`src/rtl/mux_pkg.sv`:
```
// mux_pkg: shared constants for the registered N-to-1 selector family.
package mux_pkg;
   localparam int MODE_SEL      = 0;
   localparam int MODE_RR       = 1;
   localparam int DEFAULT_WIDTH = 32;
endpackage

```
`src/rtl/rr_arbiter.sv`:
```
// rr_arbiter: rotating-priority grant; the request at or above i_ptr wins first, else the lowest below it.
module rr_arbiter #(
   parameter int N = 4
) (
   input  logic [N-1:0]         i_req,
   input  logic [$clog2(N)-1:0] i_ptr,
   output logic [N-1:0]         o_gnt,
   output logic [$clog2(N)-1:0] o_idx
);
   localparam int IW = $clog2(N);
   logic          w_hi_any;
   logic          w_lo_any;
   logic [IW-1:0] w_hi;
   logic [IW-1:0] w_lo;
   // Scanning downward leaves the lowest matching index in each candidate.
   always_comb begin
      w_hi_any = 1'b0;
      w_lo_any = 1'b0;
      w_hi     = '0;
      w_lo     = '0;
      for (int i = N - 1; i >= 0; i--) begin
         if (i_req[i]) begin
            w_lo     = IW'(i);
            w_lo_any = 1'b1;
         end
         if (i_req[i] && IW'(i) >= i_ptr) begin
            w_hi     = IW'(i);
            w_hi_any = 1'b1;
         end
      end
   end
   assign o_idx = w_hi_any ? w_hi : w_lo;
   assign o_gnt = (w_hi_any || w_lo_any) ? N'(1) << o_idx : '0;
endmodule

```
`src/rtl/mux_nto1_reg.sv`:
```
// mux_nto1_reg: N-to-1 data selector with one output register and valid/ready on every channel.
module mux_nto1_reg
   import mux_pkg::*;
#(
   parameter int WIDTH = DEFAULT_WIDTH,
   parameter int N     = 4,
   parameter int MODE  = MODE_SEL
) (
   input  logic                   clk,
   input  logic                   rst_n,
   input  logic [$clog2(N)-1:0]   sel,
   input  logic [N-1:0]           in_valid,
   input  logic [N*WIDTH-1:0]     in_data,
   output logic [N-1:0]           in_ready,
   output logic                   out_valid,
   output logic [WIDTH-1:0]       out_data,
   output logic [$clog2(N)-1:0]   out_src,
   input  logic                   out_ready
);
   localparam int IW = $clog2(N);
   logic             w_load;
   logic             w_xfer;
   logic [N-1:0]     w_ready;
   logic [IW-1:0]    w_idx;
   logic [WIDTH-1:0] w_ch [N];
   logic             r_valid;
   logic [WIDTH-1:0] r_data;
   logic [IW-1:0]    r_src;

   // Gating with rst_n keeps every in_ready low while reset is held.
   assign w_load = rst_n && (!r_valid || out_ready);
   assign w_xfer = |(w_ready & in_valid);

   for (genvar i = 0; i < N; i++) begin : g_ch
      assign w_ch[i] = in_data[i*WIDTH +: WIDTH];
   end

   if (MODE == MODE_RR) begin : g_rr
      logic [IW-1:0] r_ptr;
      logic [N-1:0]  w_gnt;
      logic          w_unused_sel;
      rr_arbiter #(.N(N)) u_arb (
         .i_req (in_valid),
         .i_ptr (r_ptr),
         .o_gnt (w_gnt),
         .o_idx (w_idx)
      );
      assign w_ready      = w_load ? w_gnt : '0;
      assign w_unused_sel = ^sel;
      always_ff @(posedge clk or negedge rst_n) begin
         if (!rst_n)
            r_ptr <= '0;
         else if (w_xfer)
            r_ptr <= (w_idx == IW'(N - 1)) ? '0 : w_idx + 1'b1;
      end
   end else begin : g_sel
      logic w_hit;
      // sel values past N-1 exist when N is not a power of two; they select nothing.
      assign w_hit   = {1'b0, sel} < (IW + 1)'(N);
      assign w_idx   = sel;
      assign w_ready = (w_load && w_hit) ? N'(1) << sel : '0;
   end

   always_ff @(posedge clk or negedge rst_n) begin
      if (!rst_n) begin
         r_valid <= 1'b0;
         r_data  <= '0;
         r_src   <= '0;
      end else if (w_xfer) begin
         r_valid <= 1'b1;
         r_data  <= w_ch[w_idx];
         r_src   <= w_idx;
      end else if (out_ready) begin
         r_valid <= 1'b0;
      end
   end

   assign in_ready  = w_ready;
   assign out_valid = r_valid;
   assign out_data  = r_data;
   assign out_src   = r_src;
endmodule

```
`config.mk`:
```
export PLATFORM = ihp-sg13g2
export DESIGN_NAME = mux_nto1_reg
export DESIGN_NICKNAME = d
export VERILOG_FILES = /design/src/rtl/mux_pkg.sv /design/src/rtl/rr_arbiter.sv /design/src/rtl/mux_nto1_reg.sv
export SDC_FILE = /design/constraint.sdc
export NUM_CORES = 1
export LEC_CHECK = 0
export BUFFER_PORTS_ARGS = -buffer_cell sg13g2_buf_2
export CAP_MARGIN = 20
export CORE_UTILIZATION = 44
export CTS_BUF_LIST = sg13g2_buf_16
export CTS_CLUSTER_SIZE = 7
export DETAILED_ROUTE_END_ITERATION = 10
export MAX_ROUTING_LAYER = Metal4
export PLACE_DENSITY = 0.83
export SYNTH_ARGS = -nofsm -noshare
export SYNTH_HDL_FRONTEND = slang
export SYNTH_SLANG_ARGS = --single-unit
```
`constraint.sdc`:
```
create_clock -name clk -period 0.9 [get_ports clk]
set_input_delay 0.045 -clock clk [delete_from_list [all_inputs] [get_ports clk]]
set_output_delay 0.045 -clock clk [all_outputs]
set_load 0.005 [all_outputs]
```
==> results of run 1 <==
## per-stage QoR
stage,hold WS [ps],setup WS (ps),instances,setup TNS (ps),total power (uW)
2_1_floorplan,142.0,106.6,131,0,3363
3_3_place_gp,274.6,-9.722,322,-100.5,4019
3_5_place_dp,280.1,-51.64,322,-387.0,4058
4_1_cts,112.0,4.022,336,0,6054
5_1_grt,119.9,-29.17,339,-334.1,6248
6_report,117.7,17.93,339,0,6036
## area by class of cell
cell class	count	area (sq um)	area share
repair buffers	206	2077	0.3327
multi-input cells	82	2007	0.3213
flip-flops and latches	35	1715	0.2746
clock buffers	9	408.2	0.06537
clock inverters	5	27.22	0.004358
inverters	2	10.89	0.001743
## where the power goes
part           switching (uW)  internal (uW)  total [uW]
combinational             421            846        1270
sequential                146           2650        2790
clock                     510           1470        1980
total                    1080           4960        6040
## repair_timing
item                       in CTS  in global routing
cloned                          0                  0
setup endpoints to repair       4                 32
pin swaps                       0                  1
gates resized for setup         1                  9
setup buffers                   0                  3
hold buffers                    0                  0
## cell families after synthesis
| group | count (synthesis) |
|---|---|
| muxes | 66 |
| DFF | 35 |
| buffers and inverters | 14 |
| and+or+nand+nor | 12 |
| AOI/OAI and AO/OA | 4 |
## registers in the layout, indices dropped and copies added (netlist names)
| register | cells |
|---|---|
| out_data | 32 |
| out_src | 2 |
| out_valid | 1 |
## Yosys cell counts
cell	count	area share
a21oi_1	1	0.0023
and2_1	1	0.0023
buf_1	2	0.0036
buf_16	4	0.045
buf_2	2	0.0045
buf_4	3	0.011
buf_8	1	0.0059
dfrbpq_1	35	0.43
inv_1	2	0.0027
mux2_1	33	0.15
mux4_1	33	0.31
nand2_1	3	0.0054
nand2b_1	1	0.0023
nand3_1	2	0.0045
nor2b_1	1	0.0023
nor3_1	4	0.0091
o21ai_1	3	0.0068
## path summary, 6_finish.rpt
check                           slack [ps]                  endpoint
worst min register to register         300    out_src[0]$_DFFE_PN0P_
worst min-delay path                   120   out_data[3]$_DFFE_PN0P_
min in group clk                       190    out_src[1]$_DFFE_PN0P_
worst max register to register          20  out_data[28]$_DFFE_PN0P_
max in group asynchronous              390   out_data[7]$_DFFE_PN0P_
worst max-delay path                    20  out_data[28]$_DFFE_PN0P_
## per-layer routing
metal / up-vias / global-route usage
Metal5: - / -
Metal4: 0 / 0
Metal3: 38 / 0.1215
Metal2: 842 / 0.2645
Metal1: 1010 / -
==> results.json, run 1 <==
{
  "n_fill_cell": 378,
  "core_area_sq_um": 8622,
  "reg2reg_depth": 5,
  "grt_max_degree": 9,
  "synth_comb_area_leader": "multiplexers",
  "gp_congestion": 0.7983,
  "critPathMaxFanout": 4,
  "grt_setup_unrepaired": "true",
  "syn-instance-count": 131,
  "tightest_slew_ps": 206.5,
  "ir_drop_v": 0.01122,
  "clock_sinks": 35,
  "synth-compound-area-share": 0.009066,
  "start_kind": "flop",
  "post_dp_cell_area_sq_um": 5708,
  "setup-violations-final": 0,
  "syn_avg_cell_area_sq_um": 30.55,
  "io_buffers": 175,
  "dp_hpwl_microns": 10330,
  "drive_gt1_frac": 0.6077,
  "htree_num_levels": 3,
  "grt_pass1_wl_microns": 16590,
  "start_util": 0.4642,
  "p_per_area_nw_per_um2": 966.6,
  "muxShareOfSynthArea": 0.4637,
  "drt-wirelength-per-cell_microns": 34.26,
  "critPathCaptureType": "flop",
  "crit_family": "buffers and inverters",
  "yosys.area_share.simple": 0.02584,
  "cts_root_buf": "buf_16",
  "metal3_length_microns": 4183,
  "syn_nets": 268,
  "cts_max_path_buffers": 2,
  "status": "finished clean",
  "num_rows": 24,
  "crit_arrival_ps": 920,
  "firstDrtPassIters": 4,
  "dr_wl_metal4_microns": 205,
  "drtAntennaViolNets": 0,
  "cpMaxStageDelayCell": "dfrbpq_1",
  "cts.clk_slew.worst_paths_ps": 20,
  "die_x_microns": 130.4,
  "synth_xor_area_frac": 0,
  "fanout_violations": 0,
  "maxCapViolations": 0,
  "routed_wirelength_microns": 11610,
  "slew_violations": 0,
  "overflow": 0,
  "synth_cell_type_count": 17,
  "grt_pass1_vias": 2075,
  "cts_tree": "done",
  "layout-area-overhead-vs-synth_pct": 56.03,
  "worst-endpoint-required_ps": 940,
  "clock_skew_ps": 1.338,
  "fin_crit_sh": 0.9801,
  "vias_per_cell": 5.575,
  "drtIter0Drc": 100,
  "clock_latency_ps": 160,
  "ys_ff_latch": 35,
  "final_area_sq_um": 6245,
  "min_period_ps": 882.1,
  "cp_cell_sequence": "nand2b_1 > nand3_1 > buf_4 > buf_1 > mux2_1",
  "highest_layer": "Metal4",
  "nNetsFinal": 473,
  "final_common_cell": "buf_2",
  "startpoint": "out_valid$_DFFE_PN0P_",
  "hold_violations": 0,
  "worstSetupPathType": "flop to flop",
  "via_count": 1890,
  "leakagePower_uw": 0.2134,
  "layout_common_cells": "181 x buf_2, 35 x dfrbpq_1, 33 x mux4_1, 33 x mux2_1",
  "max_stage_delay_ps": 180,
  "holdCritPathClass": "input port to async pin",
  "ys_seq_area_frac": 0.4284,
  "routedLengthmetal2_microns": 7225,
  "postLayoutCoreUtil": 0.7243,
  "tap-cell-count": 0,
  "synth-warning-count": 1,
  "route.detailed.drc": 0,
  "netlist_area_sq_um": 4003,
  "cts-buffers-inserted": 9,
  "ioPinCount": 176,
  "path_buf_inv": 2,
  "design.die.area_sq_um": 17000,
  "cp.depth": 5,
  "r2r-start": "out_valid$_DFFE_PN0P_",
  "slew-limit-headroom": 0.9177,
  "antenna_found_initial": 0,
  "grt_usage": 0.1279,
  "die_h_microns": 130.4,
  "timing.fmax_mhz": 1134,
  "n_antenna_cell": 0
}
(Power assumes the default switching activity.)
==> inputs of run 2 (changes only) <==
- CORE_UTILIZATION: 44 -> 40
- PLACE_DENSITY: 0.83 -> 0.76
==> run 2 against run 1 <==
  * Critical path depth stayed put
  * Clock power barely moved
  * Worst hold slack got worse by 2.7 ps
  * Power is 0.32% lower
  * Die area grew 7.3%
  * Global-route usage fell by 1.1 points
  * Largest cell class is now multi-input combinational cells
  * Largest power group unchanged
==> results.json, run 2 (same netlist as run 1, synthesis figures left out) <==
{
  "status": "finished clean",
  "grt_pass1_vias": 2089,
  "grt-busiest-layer": "Metal2",
  "max_stage_delay_ps": 170,
  "leakagePower_uw": 0.2814,
  "grt_pass1_wl_microns": 16070,
  "worst-endpoint-required_ps": 850,
  "tap-cell-count": 0,
  "largest_register_ffs": 32,
  "fin_total_pwr_uw": 6017,
  "via_count": 1826,
  "core_area_sq_um": 9765,
  "worst_hold_slack_ps": 115.0,
  "firstDrtPassIters": 4,
  "stdcell_count": 340,
  "start_kind": "flop",
  "crit_family": "simple AND/OR/NAND/NOR gates",
  "holdCritPathClass": "input port to async pin",
  "reg2reg_to": "out_data[0]$_DFFE_PN0P_",
  "design.die.area_sq_um": 18230,
  "grt_usage": 0.1172,
  "routedLengthmetal2_microns": 6390,
  "critPathCaptureType": "output port",
  "ir_drop_v": 0.01016,
  "die_h_microns": 135.0,
  "timing.fmax_mhz": 1138,
  "tns_ps": 0,
  "die_x_microns": 135.0,
  "p_comb_frac": 0.205,
  "grt_use_metal2": 0.2206,
  "fin_ws_ps": 21.08,
  "route.detailed.drc": 0,
  "htree_num_levels": 3,
  "clock_sinks": 35,
  "cpMostUsedCell": "buf_2",
  "num_rows": 26,
  "drive_gt1_frac": 0.6088,
  "crit_arrival_ps": 830,
  "grtUsagemetal4": 0,
  "hold_violations": 0,
  "clock_latency_ps": 160,
  "maxCapViolations": 0,
  "vias_per_cell": 5.371,
  "slew-limit-headroom": 0.9072,
  "cts_resized": 0,
  "n_antenna_cell": 0,
  "routed_wirelength_microns": 11390,
  "ioPinCount": 176,
  "path_buf_inv": 2,
  "fanout_violations": 0,
  "cts_tree": "done",
  "drtAntennaViolNets": 0,
  "clock_power_share": 0.332,
  "cp_cell_sequence": "nand2b_1 > buf_2 > nand2_2 > nor3_1 > buf_2",
  "drt-wirelength-per-cell_microns": 33.49,
  "fin_crit_sh": 0.9766,
  "drtIter0Drc": 107,
  "dr_wl_metal4_microns": 176,
  "seqPwrFrac": 0.462,
  "p_sw_frac": 0.1811,
  "start_util": 0.4099,
  "dp_cells": 326,
  "antenna_found_initial": 0,
  "nNetsFinal": 474,
  "cts.clk_slew.worst_paths_ps": 20,
  "gp_congestion": 0.7614,
  "r2r_slack_ps": 70,
  "grt_max_degree": 9,
  "min_period_ps": 878.9,
  "cts-buffers-inserted": 9,
  "worstSetupPathType": "flop to output port",
  "overflow": 0,
  "intPower_uw": 4927,
  "reg2reg_depth": 5,
  "holdBufCountCts": 0,
  "metal3_length_microns": 4819,
  "setup-violations-final": 0,
  "clock_skew_ps": 3.672,
  "r2r-start": "out_valid$_DFFE_PN0P_",
  "cts_root_buf": "buf_16",
  "io_buffers": 175,
  "postCtsSetupRepairBufs": 0,
  "layout_common_cells": "183 x buf_2, 35 x dfrbpq_1, 33 x mux4_1, 33 x mux2_1, 13 x buf_1",
  "p_per_area_nw_per_um2": 978.3,
  "slew_violations": 0,
  "pre_cts_slack_ps": -21.73,
  "use_metal3": 0.1279,
  "cpMaxStageDelayCell": "dfrbpq_1",
  "layout-area-overhead-vs-synth_pct": 53.67,
  "final_common_cell": "buf_2",
  "critPathMaxFanout": 5,
  "cts_max_path_buffers": 2,
  "tightest_slew_ps": 232.7,
  "dp_hpwl_microns": 9539,
  "netSwitchingPower_uw": 1090
}
## run 2: per-stage QoR
stage,cell area [sq um],utilization
after global placement,5683,0.5819
after floorplan,4003,-
after CTS,6118,0.6265
final,6151,0.6299
after global routing,6151,0.6299
after detailed placement,5683,0.5819
## run 2: layer usage
layer   up-vias  part of all wire
Metal4        0             0.015
Metal1     1012                 -
Metal2      789              0.56
Metal3       25              0.42
Metal5        -                 0
## run 2: layout make-up
class,instances,area (sq um)
Clock buffer,9,408.2
Clock inverter,5,27.22
Fill cell,487,3614
Inverter,2,10.89
Multi-Input combinational cell,82,2021
Sequential cell,35,1715
Timing Repair Buffer,207,1969
## run 2: power by group through the flow
| stage | logic (uW) | clock network (uW) | registers [uW] |
|---|---|---|---|
| finish | 1240 | 2000 | 2780 |
| global route | 1330 | 2100 | 2820 |
| CTS | 1240 | 2020 | 2790 |
| detailed placement | 1230 | 0 | 2800 |
| global placement | 1210 | 0 | 2800 |
| floorplan | 579 | 0 | 2780 |
## run 2: worst register-to-register path, stage delays in order (launching register included)
cell and delay [ps]:
dfrbpq_1 180, nand2b_1 80, nand3_1 70, buf_4 110, buf_2 110, mux2_1 170
## run 2: how the worst max path moves through the flow
| stage | start | endpoint | slack [ps] | depth (start not counted) |
|---|---|---|---|---|
| after global routing | out_valid$_DFFE_PN0P_ | in_ready[0] | -40 | 5 |
| final | out_valid$_DFFE_PN0P_ | in_ready[0] | 20 | 5 |
| after floorplan | out_valid$_DFFE_PN0P_ | out_data[0]$_DFFE_PN0P_ | 110 | 5 |
| after CTS | out_valid$_DFFE_PN0P_ | in_ready[2] | 30 | 5 |
| after detailed placement | sel[0] | out_data[9]$_DFFE_PN0P_ | -20 | 6 |
| after global placement | sel[0] | out_data[3]$_DFFE_PN0P_ | 10 | 6 |
